## src/rtl/maxpool_pair.sv

```systemverilog
// maxpool_pair: 1-D max-pool (size 2, stride 2) per channel over pairs of input beats, repacked to the input lane count.
//   clk, rst       : clock, synchronous active-high reset
//   vld_in/data_in : input beat, THROUGHPUT lanes of NO_CH*BW bits (lane THROUGHPUT-1 earliest)
//   vld_out/data_out/last_out : registered pooled beat, same lane order; last_out marks the final beat of a frame
//   MAXPOOL_PAIR_OUT_REG_EN   : when defined, adds a second output register stage (latency 2)
module maxpool_pair #(
  parameter int NO_CH = 8,
  parameter int BW = 1,
  parameter int LOG2_IMG_SIZE = 7,
  parameter int THROUGHPUT = 1
) (
  input  logic                  clk,
  input  logic                  rst,
  input  logic                  vld_in,
  input  logic [NO_CH*BW-1:0]   data_in [THROUGHPUT],
  output logic                  vld_out,
  output logic [NO_CH*BW-1:0]   data_out [THROUGHPUT],
  output logic                  last_out
);
  localparam int W = NO_CH * BW;
  localparam int HALF = THROUGHPUT > 1 ? THROUGHPUT / 2 : 1;
  localparam int CW = LOG2_IMG_SIZE - $clog2(THROUGHPUT);

  function automatic logic [W-1:0] vmax(input logic [W-1:0] x, input logic [W-1:0] y);
    logic [W-1:0] r;
    r = '0;
    for (int c = 0; c < NO_CH; c++)
      r[c*BW +: BW] = x[c*BW +: BW] > y[c*BW +: BW] ? x[c*BW +: BW] : y[c*BW +: BW];
    return r;
  endfunction

  logic          phase_q, phase_d;
  logic [CW-1:0] cnt_q, cnt_d;
  logic [W-1:0]  hold_q [HALF];
  logic [W-1:0]  hold_d [HALF];
  logic [W-1:0]  pool [HALF];
  logic [W-1:0]  pair [THROUGHPUT];
  logic          vld_q, vld_d, last_q, last_d;
  logic [W-1:0]  out_q [THROUGHPUT];
  logic [W-1:0]  out_d [THROUGHPUT];

  // With one lane the pair is pooled across beats, so A is held raw.
  if (THROUGHPUT == 1) begin : g_one
    assign pool[0] = data_in[0];
    assign pair[0] = vmax(hold_q[0], pool[0]);
  end else begin : g_multi
    for (genvar k = 0; k < HALF; k++) begin : g_lane
      assign pool[k] = vmax(data_in[2*k+1], data_in[2*k]);
      assign pair[HALF+k] = hold_q[k];
      assign pair[k] = pool[k];
    end
  end

  always_comb begin
    phase_d = phase_q;
    cnt_d = cnt_q;
    hold_d = hold_q;
    out_d = out_q;
    vld_d = vld_in & phase_q;
    last_d = vld_in & phase_q & (&cnt_q);
    if (vld_in) begin
      phase_d = ~phase_q;
      cnt_d = cnt_q + 1'b1;
      if (!phase_q) hold_d = pool;
      else out_d = pair;
    end
  end

  always_ff @(posedge clk) begin
    if (rst) begin
      phase_q <= 1'b0;
      cnt_q <= '0;
      hold_q <= '{default: '0};
      vld_q <= 1'b0;
      last_q <= 1'b0;
      out_q <= '{default: '0};
    end else begin
      phase_q <= phase_d;
      cnt_q <= cnt_d;
      hold_q <= hold_d;
      vld_q <= vld_d;
      last_q <= last_d;
      out_q <= out_d;
    end
  end

`ifdef MAXPOOL_PAIR_OUT_REG_EN
  logic         vld2_q, last2_q;
  logic [W-1:0] out2_q [THROUGHPUT];

  always_ff @(posedge clk) begin
    if (rst) begin
      vld2_q <= 1'b0;
      last2_q <= 1'b0;
      out2_q <= '{default: '0};
    end else begin
      vld2_q <= vld_q;
      last2_q <= last_q;
      out2_q <= out_q;
    end
  end

  assign vld_out = vld2_q;
  assign last_out = last2_q;
  assign data_out = out2_q;
`else
  assign vld_out = vld_q;
  assign last_out = last_q;
  assign data_out = out_q;
`endif
endmodule

```

## config.mk

```make
export PLATFORM = asap7
export DESIGN_NAME = maxpool_pair
export DESIGN_NICKNAME = d
export VERILOG_FILES = /design/src/rtl/maxpool_pair.sv
export SDC_FILE = /design/constraint.sdc
export NUM_CORES = 1
export LEC_CHECK = 0
export ABC_AREA = 1
export CAP_MARGIN = 10
export CORE_MARGIN = 1
export CORE_UTILIZATION = 52
export CORNER = BC
export DETAILED_ROUTE_END_ITERATION = 7
export DONT_BUFFER_PORTS = 1
export PLACE_DENSITY = 0.78
export SLEW_MARGIN = 0
export SYNTH_ARGS = -nofsm -noshare
export SYNTH_HDL_FRONTEND = slang
export SYNTH_SLANG_ARGS = --single-unit
export TNS_END_PERCENT = 50
```

## constraint.sdc

```tcl
# times in ps, capacitances in fF
create_clock -name clk -period 237 [get_ports clk]
set_input_delay 11.85 -clock clk [delete_from_list [all_inputs] [get_ports clk]]
set_output_delay 11.85 -clock clk [all_outputs]
set_load 0.5 [all_outputs]
```

## asap7_excerpts/config.mk

```make
# Excerpt of asap7/config.mk
# The design's config.mk overrides what is set with ?=.
export DONT_USE_CELLS          = *x1p*_ASAP7* *xp*_ASAP7*
export DONT_USE_CELLS          += SDF* ICG*
export IO_PLACER_H             ?= M4
export IO_PLACER_V             ?= M5
export MIN_ROUTING_LAYER       ?= M2
export MIN_CLK_ROUTING_LAYER   ?= M4
export MAX_ROUTING_LAYER       ?= M7
```

## asap7_excerpts/tech.lef

```lef
# Excerpt of asap7/lef/asap7_tech_1x_201209.lef
LAYER M2
  TYPE ROUTING ;
  DIRECTION HORIZONTAL ;
  WIDTH 0.018 ;
  PITCH 0.045 0.036 ;
END M2
LAYER M3
  TYPE ROUTING ;
  DIRECTION VERTICAL ;
  PITCH 0.036 ;
  WIDTH 0.018 ;
END M3
LAYER M4
  TYPE ROUTING ;
  DIRECTION HORIZONTAL ;
  PITCH 0.048 ;
  WIDTH 0.024 ;
END M4
LAYER M5
  TYPE ROUTING ;
  DIRECTION VERTICAL ;
  PITCH 0.048 ;
  WIDTH 0.024 ;
END M5
LAYER M6
  TYPE ROUTING ;
  DIRECTION HORIZONTAL ;
  PITCH 0.064 ;
  WIDTH 0.032 ;
END M6
LAYER M7
  TYPE ROUTING ;
  DIRECTION VERTICAL ;
  PITCH 0.064 ;
  WIDTH 0.032 ;
  TYPE ROUTING ;
  DIRECTION VERTICAL ;
END M7
# Excerpt of asap7/lef/asap7sc7p5t_28_R_1x_220121a.lef
SITE asap7sc7p5t
  CLASS CORE ;
  SIZE 0.054 BY 0.270 ;
END asap7sc7p5t
```

## asap7_excerpts/setRC.tcl

```tcl
# Excerpt of asap7/setRC.tcl
# Resistance in kohm and capacitance in fF, per um of wire. Final timing uses extracted values instead.
set_layer_rc -layer M2 -resistance 4.62311E-02 -capacitance 1.84542E-01
set_layer_rc -layer M3 -resistance 3.63251E-02 -capacitance 1.53955E-01
set_layer_rc -layer M4 -resistance 2.03083E-02 -capacitance 1.89434E-01
set_layer_rc -layer M5 -resistance 1.93005E-02 -capacitance 1.71593E-01
set_layer_rc -layer M6 -resistance 1.18619E-02 -capacitance 1.76146E-01
set_layer_rc -layer M7 -resistance 1.25311E-02 -capacitance 1.47030E-01
set_wire_rc -signal -resistance 3.23151E-02 -capacitance 1.73323E-01
set_wire_rc -clock -resistance 5.13971E-02 -capacitance 1.44549E-01
```

## asap7_excerpts/cells.lib

```liberty
/* Excerpt of the cell library that the flow read, with its values unchanged. It holds, for a
   selection of cell families, the type with the most instances after synthesis of the first run.
   Some cells of the worst setup path after layout of the first run are included. Delay tables are
   given for some arcs of that path, cut to the rows and columns near its slews and loads. All files
   have the units and conditions of the first. Everything else is left out. */
/* asap7/lib/NLDM/asap7sc7p5t_AO_RVT_FF_nldm_211120.lib.gz */
library (asap7sc7p5t_AO_RVT_FF_nldm_211120) {
  delay_model : table_lookup;
  capacitive_load_unit (1,ff);
  leakage_power_unit : "1pW";
  time_unit : "1ps";
  voltage_unit : "1V";
  nom_temperature : 0;
  nom_voltage : 0.77;
  operating_conditions (PVT_0P77V_0C) {
    process : 1;
    temperature : 0;
    voltage : 0.77;
  }
  cell (AOI21x1_ASAP7_75t_R) {
    area : 0.11664;
    leakage_power () {
      value : 80.7926;
    }
    pin (Y) {
      direction : output;
      function : "(!A1 * !B) + (!A2 * !B)";
    }
    pin (A1) {
      direction : input;
      capacitance : 1.23979;
      rise_capacitance : 1.22328;
      fall_capacitance : 1.23979;
    }
    pin (A2) {
      direction : input;
      capacitance : 1.08977;
      rise_capacitance : 1.08884;
      fall_capacitance : 1.08977;
    }
    pin (B) {
      direction : input;
      capacitance : 1.24162;
      rise_capacitance : 1.24162;
      fall_capacitance : 1.23913;
    }
  }
}
/* asap7/lib/NLDM/asap7sc7p5t_INVBUF_RVT_FF_nldm_220122.lib.gz */
library (asap7sc7p5t_INVBUF_RVT_FF_nldm_211120) {
  cell (INVx1_ASAP7_75t_R) {
    area : 0.04374;
    leakage_power () {
      value : 32.6162;
    }
    pin (Y) {
      direction : output;
      function : "!A";
    }
    pin (A) {
      direction : input;
      capacitance : 0.683716;
      rise_capacitance : 0.683678;
      fall_capacitance : 0.683716;
    }
  }
}
/* asap7/lib/NLDM/asap7sc7p5t_SIMPLE_RVT_FF_nldm_211120.lib.gz */
library (asap7sc7p5t_SIMPLE_RVT_FF_nldm_250407) {
  lu_table_template (delay_template_7x7) {
    variable_1 : input_net_transition;
    variable_2 : total_output_net_capacitance;
  }
  cell (NAND2x1_ASAP7_75t_R) {
    area : 0.08748;
    pin (Y) {
      direction : output;
      function : "(!A) + (!B)";
      timing () {
        related_pin : "B";
        timing_sense : negative_unate;
        timing_type : combinational;
        cell_fall (delay_template_7x7) {
          index_1 ("10, 20, 40");
          index_2 ("1.44, 2.88, 5.76");
          values ( \
            "8.04685, 11.0664, 16.9149", \
            "9.95867, 13.8238, 19.9753", \
            "12.2779, 17.3905, 25.3686" \
          );
        }
      }
    }
    pin (A) {
      direction : input;
      capacitance : 1.07898;
      rise_capacitance : 1.07898;
      fall_capacitance : 1.04531;
    }
    pin (B) {
      direction : input;
      capacitance : 1.08055;
      rise_capacitance : 1.07894;
      fall_capacitance : 1.08055;
    }
  }
  cell (NOR2x1_ASAP7_75t_R) {
    area : 0.08748;
    pin (Y) {
      direction : output;
      function : "(!A * !B)";
      timing () {
        related_pin : "A";
        timing_sense : negative_unate;
        timing_type : combinational;
        cell_rise (delay_template_7x7) {
          index_1 ("5, 10, 20");
          index_2 ("0.72, 1.44, 2.88");
          values ( \
            "6.86443, 8.7756, 12.5136", \
            "8.09743, 10.0696, 13.8263", \
            "9.68593, 12.0373, 16.2116" \
          );
        }
      }
      timing () {
        related_pin : "B";
        timing_sense : negative_unate;
        timing_type : combinational;
        cell_fall (delay_template_7x7) {
          index_1 ("5, 10, 20");
          index_2 ("0.72, 1.44, 2.88");
          values ( \
            "5.76459, 7.58798, 11.061", \
            "7.09374, 9.07232, 12.5792", \
            "8.81029, 11.4265, 15.6103" \
          );
        }
      }
    }
    pin (A) {
      direction : input;
      capacitance : 1.08944;
      rise_capacitance : 1.05275;
      fall_capacitance : 1.08944;
    }
    pin (B) {
      direction : input;
      capacitance : 1.10419;
      rise_capacitance : 1.10419;
      fall_capacitance : 1.10223;
    }
  }
  cell (NOR2x2_ASAP7_75t_R) {
    area : 0.1458;
    pin (Y) {
      direction : output;
      function : "(!A * !B)";
      timing () {
        related_pin : "B";
        timing_sense : negative_unate;
        timing_type : combinational;
        cell_rise (delay_template_7x7) {
          index_1 ("10, 20, 40");
          index_2 ("2.88, 5.76");
          values ( \
            "9.57951, 13.4041", \
            "12.0381, 16.54", \
            "15.2468, 21.14" \
          );
        }
      }
    }
    pin (A) {
      direction : input;
      capacitance : 2.10831;
      rise_capacitance : 2.03878;
      fall_capacitance : 2.10831;
    }
    pin (B) {
      direction : input;
      capacitance : 2.22658;
      rise_capacitance : 2.22658;
      fall_capacitance : 2.22236;
    }
  }
}
/* asap7/lib/NLDM/asap7sc7p5t_SEQ_RVT_FF_nldm_220123.lib */
library (asap7sc7p5t_SEQ_RVT_FF_nldm_220123) {
  lu_table_template (delay_template_7x7) {
    variable_1 : input_net_transition;
    variable_2 : total_output_net_capacitance;
  }
  cell (DFFHQNx1_ASAP7_75t_R) {
    area : 0.2916;
    leakage_power () {
      value : 150.698;
    }
    pin (QN) {
      direction : output;
      function : "IQN";
      timing () {
        related_pin : "CLK";
        timing_sense : non_unate;
        timing_type : rising_edge;
        cell_fall (delay_template_7x7) {
          index_1 ("20, 40, 80");
          index_2 ("2.88, 5.76, 11.52, 23.04");
          values ( \
            "45.8049, 54.6668, 69.46, 96.7046", \
            "49.7248, 58.5865, 73.3693, 100.627", \
            "54.8955, 63.7651, 78.5317, 105.809" \
          );
        }
      }
    }
    pin (CLK) {
      direction : input;
      capacitance : 0.52201;
      rise_capacitance : 0.517449;
      fall_capacitance : 0.52201;
    }
    pin (D) {
      direction : input;
      capacitance : 0.62135;
      rise_capacitance : 0.62135;
      fall_capacitance : 0.619256;
    }
    ff (IQN,IQNN) {
      clocked_on : "CLK";
      next_state : "!D";
    }
  }
}
```

* Yosys cells after proc, flatten, opt, wreduce, memory -nomap -nowiden
Cells that the tools add are included.
** Storage, ports and cells
- Bits in registers :: 26
- Input port bits :: 11
- Output and inout bits :: 10
- Word-level logic and storage cells :: 29
** Cells by class
- $add $sub $neg :: 1
- $lt $le $gt $ge :: 8
- Multiplexer cells :: 8
- Bitwise logic cells :: 3
- Reductions and logical operators :: 3
** Operators with widths (number)
- > comparator 1 bit :: 8
- 2-to-1 mux 1 bit :: 8
- adder 7 x 1 -> 7 bit (second input constant) :: 1
- AND reduction 7 bit :: 1
- AND reduction 2 bit :: 2
- AND 1 bit :: 2
- NOT 1 bit :: 1

* Logic depth before layout (Yosys ltp)
Gate-level depths: netlist of the first run.
- Depth in word-level cells :: 2
- Depth in mapped cells :: 6
- Gate-level depth less buffers :: 5

* Worst setup path after synthesis of the first run
Ideal clock, no wire load.
- Path type :: flip-flop to flip-flop
- From :: reg cnt_q[0]
- To :: reg cnt_q[6]
- Setup time :: 10.6 ps
- Data arrival time :: 125.3 ps
- Data required time :: 226.4 ps
- Slack :: 101.1 ps
- Cell stages (with the launch flop) :: 6
- Path buffers :: 0
- Clock period less this slack :: 135.9 ps
- Cells stage by stage :: DFFHQNx1 -> NOR2x2 -> NAND2x1 -> NOR2x2 -> AOI21x1 -> NOR2x1
** On the way
- Word-level cells in the longest chain between the ends :: 1
** RTL lines
- start, declared :: RTL line 33 : logic [CW-1:0] cnt_q, cnt_d;
- start signal, assigned :: RTL line 79 : cnt_q <= cnt_d;
- adder 7 x 1 -> 7 bit :: RTL line 63 : cnt_d = cnt_q + 1'b1;
Every way passes these cells.
A chain may end at the register's enable or synchronous reset.

* Worst setup path after layout of the first run
- From :: reg cnt_q[0]
- To :: reg cnt_q[4]
Same word-level chain as after synthesis.

* The excerpt's cells in the synthesized netlist of the first run
** Instances and area
- INVx1 :: number 34, area 1.487 sq um
- DFFHQNx1 :: number 26, area 7.582 sq um
- AOI21x1 :: number 12, area 1.400 sq um
- NAND2x1 :: number 11, area 0.962 sq um
- NOR2x1 :: number 6, area 0.525 sq um
- NOR2x2 :: number 3, area 0.437 sq um
- types not in the excerpt (12) :: number 36, area 4.680 sq um
- total :: number 128, area 17.073 sq um

* Worst setup path after layout of the first run, arc by arc
Loads are pin plus wire capacitance. Wire resistance can move a delay away from a plain table lookup.
** Start of the path
- Path type :: flip-flop to flip-flop
- Launch clock arrival :: 36.5 ps
** Arcs
- DFFHQNx1 :: timing arc CLK to QN, edges rise to fall, wire delay to the input 0.0 ps, slew at the input 31.8 ps, load 5.79 fF, arc delay 56.9 ps
- NOR2x2 :: timing arc B to Y, edges fall to rise, wire delay to the input 0.4 ps, slew at the input 39.4 ps, load 5.58 fF, arc delay 20.5 ps
- NAND2x1 :: timing arc B to Y, edges rise to fall, wire delay to the input 0.4 ps, slew at the input 27.5 ps, load 5.43 fF, arc delay 21.0 ps
- NOR2x2 :: timing arc B to Y, edges fall to rise, wire delay to the input 0.3 ps, slew at the input 31.3 ps, load 3.61 fF, arc delay 15.1 ps
- NOR2x1 :: timing arc B to Y, edges rise to fall, wire delay to the input 0.3 ps, slew at the input 19.9 ps, load 1.30 fF, arc delay 10.8 ps
- NOR2x1 :: timing arc A to Y, edges fall to rise, wire delay to the input 0.2 ps, slew at the input 13.8 ps, load 0.68 fF, arc delay 8.6 ps
** At the end point
- Data arrival time :: 170.9 ps
- Data required time :: 268.5 ps
- Slack :: 97.6 ps

==> impl_metrics.toml, run 1 <==
[cts]
clk_latency_ps = 37
clk_pin_slew_ps = 34
cts-root-buf = "BUFx2"
cts_buffers = 3
post-cts-setup-buffers = 0
cts_tree = "done"
htree_levels = 1
cts.path.max_buffers = 2
cts.sinks = 26

[sta]
fin_worst_skew_ps = 3.415
slew_headroom_pct = 79.09
max_freq_mhz = 7175
fin_ws_ps = 97.63
min_period_ps = 139.4
setup_viol = 0
slew_viol_final = 0
rsz0062_at_grt = "false"
timing.final.crit_share_pct = 58.81
hold_slack_ps = 5.669
tightest_slew_ps = 66.92
tns_ps = 0
hold_violations = 0

[drt]
drt-total-wl_um = 234
m2_length_um = 102
avgViaCountPerCell = 5.389
wl_m3_um = 105
drc = 0
ant_nets = 0
wl_m4_um = 18
drt_first_pass_iters = 3
drt_first_iter_violations = 20
via_count = 1024
routed.top_layer = "M5"
wl_per_cell_um = 1.232

[placed_design]
gp_congestion = 0.4796
pre_cts_ws_ps = 93.93
postPlaceCellArea_um2 = 17.60
dp_hpwl_um = 167.6
io_buffers = 0

[yosys]
synthCells = 128
synth.distinct_cells = 18
ys_ff_latch = 26
yosysWarningCount = 1
synth_seq_area_share_pct = 44.41
syn-mean-instance-area_um2 = 0.1334
syn_nets = 139
syn_area_um2 = 17.07

[global_routing]
grt-ovfl-total = 0
grt_pass1_wl_um = 409
grt_max_degree = 17
grt_pass1_vias = 993
grt_usage_pct = 5.210

[setup_path]
worstPathArrival_ps = 171
cp_data_required_time_ps = 269
cp_slowest_cell = "DFFHQNx1"
r2r-start = "cnt_q[0]"
path_class = "reg -> reg"
cp-end-kind = "flip-flop"
path_cells = "NOR2x2 > NAND2x1 > NOR2x2 > NOR2x1 > NOR2x1"
slowest_delay_ps = 57
crit_path_start = "cnt_q[0]"
crit_fanout = 5
startpoint_type = "flip-flop"

[power_and_ir_drop]
power_frac_clock_pct = 24.0
p_seq_share_pct = 60.8
p_sw_share_pct = 27.15
p_leak_nw = 10.46
p_int_mw = 0.2181
switchingPower_mw = 0.08129
vdd_drop_max_mv = 9.171
power_frac_comb_pct = 15.3
pwr_density_cell_nw_per_um2 = 15360

[floorplanning]
rows = 20
fp.dieH_um = 7.730
io_pins = 21
die_area_um2 = 59.75
fp.dieW_um = 7.730
start_util_pct = 55.76
core_um2 = 30.62

[layout]
mostFrequentLayoutCells = "INVx1 (34), DFFHQNx1 (26), BUFx2 (25)"
drive_above_1_share_pct = 34.67
syn_to_final_growth_pct = 14.18
n_antenna_cell = 0
design_area_um2 = 19.49
fin_nets = 162
layout_commonest_cell = "INVx1"

[min_path]
min_from = "data_in[7]"
hp-class = "in -> reg"

[outcome]
outcome = "completed"

[flow_run]
maxCapViolCount = 0
Yosys cell counts:
| cell | instances | area (um2) |
|---|---|---|
| INVx1 | 34 | 1.487 |
| DFFHQNx1 | 26 | 7.582 |
| AOI21x1 | 12 | 1.400 |
| OA21x2 | 12 | 1.225 |
| NAND2x1 | 11 | 0.9623 |
| AO22x2 | 8 | 1.166 |
| NOR2x1 | 6 | 0.5249 |
| OAI21x1 | 5 | 0.5832 |
| NOR2x2 | 3 | 0.4374 |
| AND3x1 | 2 | 0.1750 |
| BUFx6f | 2 | 0.2916 |
| AND2x4 | 1 | 0.1458 |
| BUFx12f | 1 | 0.2624 |
| BUFx3 | 1 | 0.08748 |
| INVx11 | 1 | 0.1895 |
| NAND3x1 | 1 | 0.1604 |
| NAND3x2 | 1 | 0.2916 |
| OR4x1 | 1 | 0.1021 |
registers in the layout (all words and copies together), names as in the netlist:
name and count:
last_out 1, data_out 8, cnt_q 7, hold_q 8, phase_q 1, vld_out 1
what timing repair did:
action | CTS | global route
hold endpoints to repair | 25 | 0
gates resized for setup | 0 | 0
hold buffers | 22 | 0
through the flow:
step	std cells	total power, mW	utilization [%]
6_report	190	0.2994	63.67
3_5_place_dp	164	0.2221	57.48
2_1_floorplan	128	0.2258	-
4_1_cts	190	0.3004	63.67
3_3_place_gp	164	0.2217	57.48
5_1_grt	190	0.3066	63.67
path summary, 6_finish.rpt:
path	slack, ps	depth (start not counted)	to
worst max register to register	98	5	cnt_q[4]
worst max-delay path	98	5	cnt_q[4]
worst min-delay path	6	5	data_out[7]
worst min register to register	38	1	cnt_q[3]
kinds of logic after synthesis:
family	count (synthesis)	share of synthesized area [%]
AND/OR/NAND/NOR	26	16.40
AO/OA/AOI/OAI	37	25.62
buffers and inverters	39	13.58
flip-flops	26	44.41
critical path: cells and delay by family, from the launching register on:
kind          cells  cell delay, ps
simple gates      5              76
flops             1              57
power groups by stage:
stage / logic, mW / clock network [mW] / registers, mW
finish: 0.0457 / 0.0717 / 0.182
floorplan: 0.0381 / 0 / 0.188
global route: 0.0478 / 0.0761 / 0.183
CTS: 0.0457 / 0.0727 / 0.182
global placement: 0.0336 / 0 / 0.188
detailed placement: 0.0338 / 0 / 0.188
metal layers:
layer	vias up	track usage [%]
M7	-	0
M6	0	0
M5	0	1.359
M4	11	2.242
M3	45	10.28
M2	530	11.55
M1	438	-
area by class of cell:
type,instances,area (um2)
Tap cell,40,1.166
Sequential cell,26,7.582
Multi-Input combinational cell,63,7.173
Inverter,35,1.677
Clock buffer,3,0.2187
Timing Repair Buffer,22,1.604
Clock inverter,1,0.07290
Fill cell,143,11.12
No activity file was read; power rests on OpenSTA's default activity.
==> run 2: changes to the inputs <==
Clock period 237 ps to 140 ps, I/O delays scaled along.
==> run 2 against run 1 <==
  * Combinational power increased by 81%
  * Sequential share of layout area is 0.85 points lower
  * Count of clock-buffer cells in the layout did not move
  * Global-route usage is 0.062 points higher
  * Critical path type unchanged
  * Critical endpoint is now hold_q[2]
  * Clock power grew 70%
  * Cell area increased by 2.2%
  * Power rose by 71%
  * Flip-flop and latch count unchanged
==> impl_metrics.toml, run 2 (same netlist as run 1, synthesis figures left out) <==
[outcome]
outcome = "completed"

[power_and_ir_drop]
p_leak_nw = 11.01
p_sw_share_pct = 27.21
power_frac_clock_pct = 23.8
p_total_mw = 0.5113
p_seq_share_pct = 60.0
pwr_density_cell_nw_per_um2 = 25650
power_frac_comb_pct = 16.2
vdd_drop_max_mv = 14.62
p_int_mw = 0.3721
switchingPower_mw = 0.1391

[floorplanning]
core_um2 = 30.62
io_pins = 21
die_area_um2 = 59.75
fp.dieH_um = 7.730
start_util_pct = 55.76
fp.dieW_um = 7.730
rows = 20

[setup_path]
cp-end-kind = "flip-flop"
path_class = "reg -> reg"
cp-endpoint = "hold_q[2]"
reg2reg_depth = 5
ff2ff_setup_slack_ps = 6
cp_data_required_time_ps = 173
r2r-start = "phase_q"
crit_fanout = 16
slowest_delay_ps = 47
worstPathArrival_ps = 167
path_cells = "AND2x4 > AOI21x1 > BUFx2 > OA21x2 > BUFx2"
r2r-end = "hold_q[2]"
startpoint_type = "flip-flop"
path_common_cell = "BUFx2"
cp_slowest_cell = "DFFHQNx1"
crit_path_start = "phase_q"

[layout]
design_area_um2 = 19.93
syn_to_final_growth_pct = 16.74
instances_no_fill = 195
layout_commonest_cell = "INVx1"
fin_nets = 167
n_antenna_cell = 0
drive_above_1_share_pct = 36.77
final_util_pct = 65.10
mostFrequentLayoutCells = "INVx1 (34), DFFHQNx1 (26), BUFx2 (25)"

[cts]
cts.path.max_buffers = 2
cts.sinks = 26
cts-root-buf = "BUFx2"
ctsResizeCount = 0
cts_tree = "done"
clk_pin_slew_ps = 33
clk_latency_ps = 37
cts_buffers = 3
htree_levels = 1
post-cts-setup-buffers = 0

[sta]
hold_slack_ps = 1.059
fin_ws_ps = 5.965
max_freq_mhz = 7461
tns_ps = 0
tightest_slew_ps = 62.30
fin_worst_skew_ps = 3.015
slew_headroom_pct = 80.53
min_period_ps = 134.0
timing.final.crit_share_pct = 95.74
slew_viol_final = 0
setup_viol = 0
rsz0062_at_grt = "false"
hold_violations = 0

[global_routing]
grt_pass1_vias = 991
grt_max_degree = 17
grt_pass1_wl_um = 413
grt-ovfl-total = 0
grt_usage_pct = 5.272

[drt]
wl_per_cell_um = 1.241
via_count = 1032
drt_first_iter_violations = 14
ant_nets = 0
drc = 0
drt-total-wl_um = 242
drt_first_pass_iters = 2
avgViaCountPerCell = 5.292

[placed_design]
pre_cts_ws_ps = 9.283
dp_hpwl_um = 174.4
postPlaceCellArea_um2 = 18.04
gp_congestion = 0.4805
io_buffers = 0
placed_cells = 169

[min_path]
hp-class = "in -> reg"

[flow_run]
maxCapViolCount = 0
-- run 2: layout make-up --
cell class              count  area, um2
clock buffers               3     0.2187
clock inverters             1    0.07290
fillers                   150      10.69
inverters                  35      1.677
multi-input cells          63      7.173
flip-flops and latches     26      7.582
well taps                  40      1.166
repair buffers             27      2.041
-- run 2: worst min-delay path by stage --
stage                     from  slack, ps  depth (start not counted)           to
finish              data_in[7]          1                          5  data_out[7]
global route        data_in[1]       0.06                          5  data_out[1]
CTS                 data_in[7]        0.8                          5  data_out[7]
detailed placement         rst         14                          2    hold_q[1]
global placement        vld_in         13                          1     cnt_q[0]
floorplan           data_in[0]         22                          3    hold_q[0]
-- run 2: repair_timing --
action,4_1_cts,5_1_grt
hold buffers,22,0
endpoints found under the setup margin,0,0
endpoints found under the hold margin,26,0
-- run 2: per-layer routing --
metal  up-vias  global-route usage (%)  part of all wire [%]  routed length, um
M1         448                       -                     -                  -
M2         538                   11.94                    42                101
M3          37                   10.22                    47                114
M4           9                   2.172                   7.9                 19
M5           0                   1.431                   2.5                  6
M6           0                       0                     0                  0
M7           -                       0                     0                  0
-- run 2: power by group through the flow --
stage	registers (mW)	logic, mW	clock network [mW]
floorplan	0.318	0.0644	0
finish	0.307	0.0827	0.122
CTS	0.307	0.0827	0.123
global placement	0.317	0.0618	0
detailed placement	0.317	0.0626	0
global route	0.308	0.0866	0.129
-- run 2: worst max-delay path, delay by kind of cell (launching register included) --
kind                   cells  cell delay [ps]
buffers and inverters      2               28
AOI/OAI and AO/OA          2               26
and+or+nand+nor            1               27
DFF                        1               47
==> run 3: changes to the inputs <==
Settings changed: ABC_CLOCK_PERIOD_IN_PS set to 140, CAP_MARGIN 10 to 25, PLACE_DENSITY 0.78 to 0.77.
==> run 3 against run 2 <==
  * First-iteration DRC count shrank 21%
  * Flip-flop and latch count is the same
  * Clock skew shrank 0.56 ps
  * Non-clock buffer count grew 5
  * Power grew 0.70%
  * Hold slack gained 0.65 ps
  * Largest cell class unchanged
  * Count of clock-buffer cells in the layout is the same
==> impl_metrics.toml, run 3 (same netlist as run 1, synthesis figures left out) <==
[min_path]
whs_path_depth = 5
hp-class = "in -> reg"
min_from = "data_in[3]"
min_to = "data_out[3]"

[sta]
slew_headroom_pct = 79.37
min_period_ps = 135.9
fin_worst_skew_ps = 2.451
slew_viol_final = 0
max_freq_mhz = 7358
timing.final.crit_share_pct = 97.08
hold_violations = 0
setup_viol = 0
tightest_slew_ps = 66.03
tns_ps = 0
rsz0062_at_grt = "false"

[setup_path]
cp_data_required_time_ps = 171
path_cells = "AND2x6 > AOI21x1 > BUFx2 > OA21x2 > BUFx2"
ff2ff_setup_slack_ps = 4
r2r-end = "hold_q[1]"
path_common_cell = "BUFx2"
critPathBufInv = 2
cp_slowest_cell = "DFFHQNx1"
cp-end-kind = "flip-flop"
worst-path-stages = 5
r2r-start = "phase_q"
slowest_delay_ps = 47
path_class = "reg -> reg"
worstPathArrival_ps = 167
crit_fanout = 16
reg2reg_depth = 5
critPathTopFamily = "flip-flops"
startpoint_type = "flip-flop"

[global_routing]
grt_max_degree = 17
grt_pass1_wl_um = 425
grt_usage_pct = 5.554
grt-ovfl-total = 0
grt_pass1_vias = 1091

[floorplanning]
die_area_um2 = 59.75
core_um2 = 30.62
fp.dieW_um = 7.730
rows = 20
io_pins = 21
start_util_pct = 55.76
fp.dieH_um = 7.730

[drt]
avgViaCountPerCell = 5.210
drt-total-wl_um = 249
via_count = 1042
ant_nets = 0
drc = 0
drt_first_pass_iters = 2
drt_first_iter_violations = 11
wl_per_cell_um = 1.245

[cts]
cts_tree = "done"
cts_buffers = 3
post-cts-setup-buffers = 0
htree_levels = 1
cts-root-buf = "BUFx2"
clk_pin_slew_ps = 33
clk_latency_ps = 37
cts.sinks = 26
cts.path.max_buffers = 2

[power_and_ir_drop]
pwr_density_cell_nw_per_um2 = 25350
vdd_drop_max_mv = 14.94
p_leak_nw = 11.26

[layout]
fin_nets = 172
drive_above_1_share_pct = 38.75
register_area_um2 = 7.582
mostFrequentLayoutCells = "INVx1 (34), BUFx2 (31), DFFHQNx1 (26)"
layout_commonest_cell = "INVx1"
syn_to_final_growth_pct = 18.96
fillers = 151
multi_input_area_um2 = 7.203
n_antenna_cell = 0
final_util_pct = 66.33

[placed_design]
dp_hpwl_um = 173.1
io_buffers = 0
gp_congestion = 0.4942

[outcome]
outcome = "completed"

[flow_run]
maxCapViolCount = 0
-- run 3: final cells by class --
cell class | count | area share (%)
Multi-Input combinational cell | 63 | 35.46
Inverter | 35 | 8.256
Timing Repair Buffer | 32 | 11.77
Tap cell | 40 | 5.743
Sequential cell | 26 | 37.33
Clock buffer | 3 | 1.077
Clock inverter | 1 | 0.3589
-- run 3: worst max-delay path by stage --
stage	startpoint	to	slack [ps]
final	phase_q	hold_q[1]	4
after global routing	phase_q	hold_q[1]	0.5
after CTS	phase_q	hold_q[4]	5
after detailed placement	phase_q	data_out[0]	7
after global placement	phase_q	data_out[0]	9
after floorplan	cnt_q[0]	cnt_q[6]	4
-- run 3: repair_timing --
action | in CTS | in global routing
hold endpoints to repair | 25 | 0
gates resized for setup | 0 | 1
endpoints found under the setup margin | 0 | 2
hold buffers | 28 | 0
-- run 3: tightest hold or removal path: cells and delay by family --
family / cells / cell delay [ps]
compound gates: 1 / 13
buf+inv: 3 / 28
simple gates: 1 / 5
-- run 3: through the flow --
step	cell area (um2)	cells	power (mW)	setup slack, ps	hold slack, ps
final	20.31	200	0.5148	4.095	1.705
after global routing	20.31	200	0.5293	0.5155	0.3306
after CTS	20.28	200	0.5171	4.976	0.7766
after detailed placement	17.95	168	0.3788	6.679	13.15
after global placement	17.95	168	0.3779	9.018	13.20
after floorplan	17.07	128	0.3823	4.075	21.66
-- run 3: per-layer routing --
| metal | track usage (%) | up-vias | wire length [um] |
|---|---|---|---|
| M7 | 0 | - | 0 |
| M5 | 2.146 | 0 | 10 |
| M4 | 2.453 | 13 | 20 |
| M2 | 11.31 | 530 | 99 |
| M1 | - | 459 | - |
| M6 | 0 | 0 | 0 |
| M3 | 11.24 | 40 | 118 |
-- run 3: report_power, final --
part / leakage, nW / total (mW) / internal (mW) / switching (mW)
combinational: 6.85 / 0.0876 / 0.0444 / 0.0432
sequential: 4.23 / 0.307 / 0.298 / 0.00910
clock: 0.179 / 0.121 / 0.0337 / 0.0868
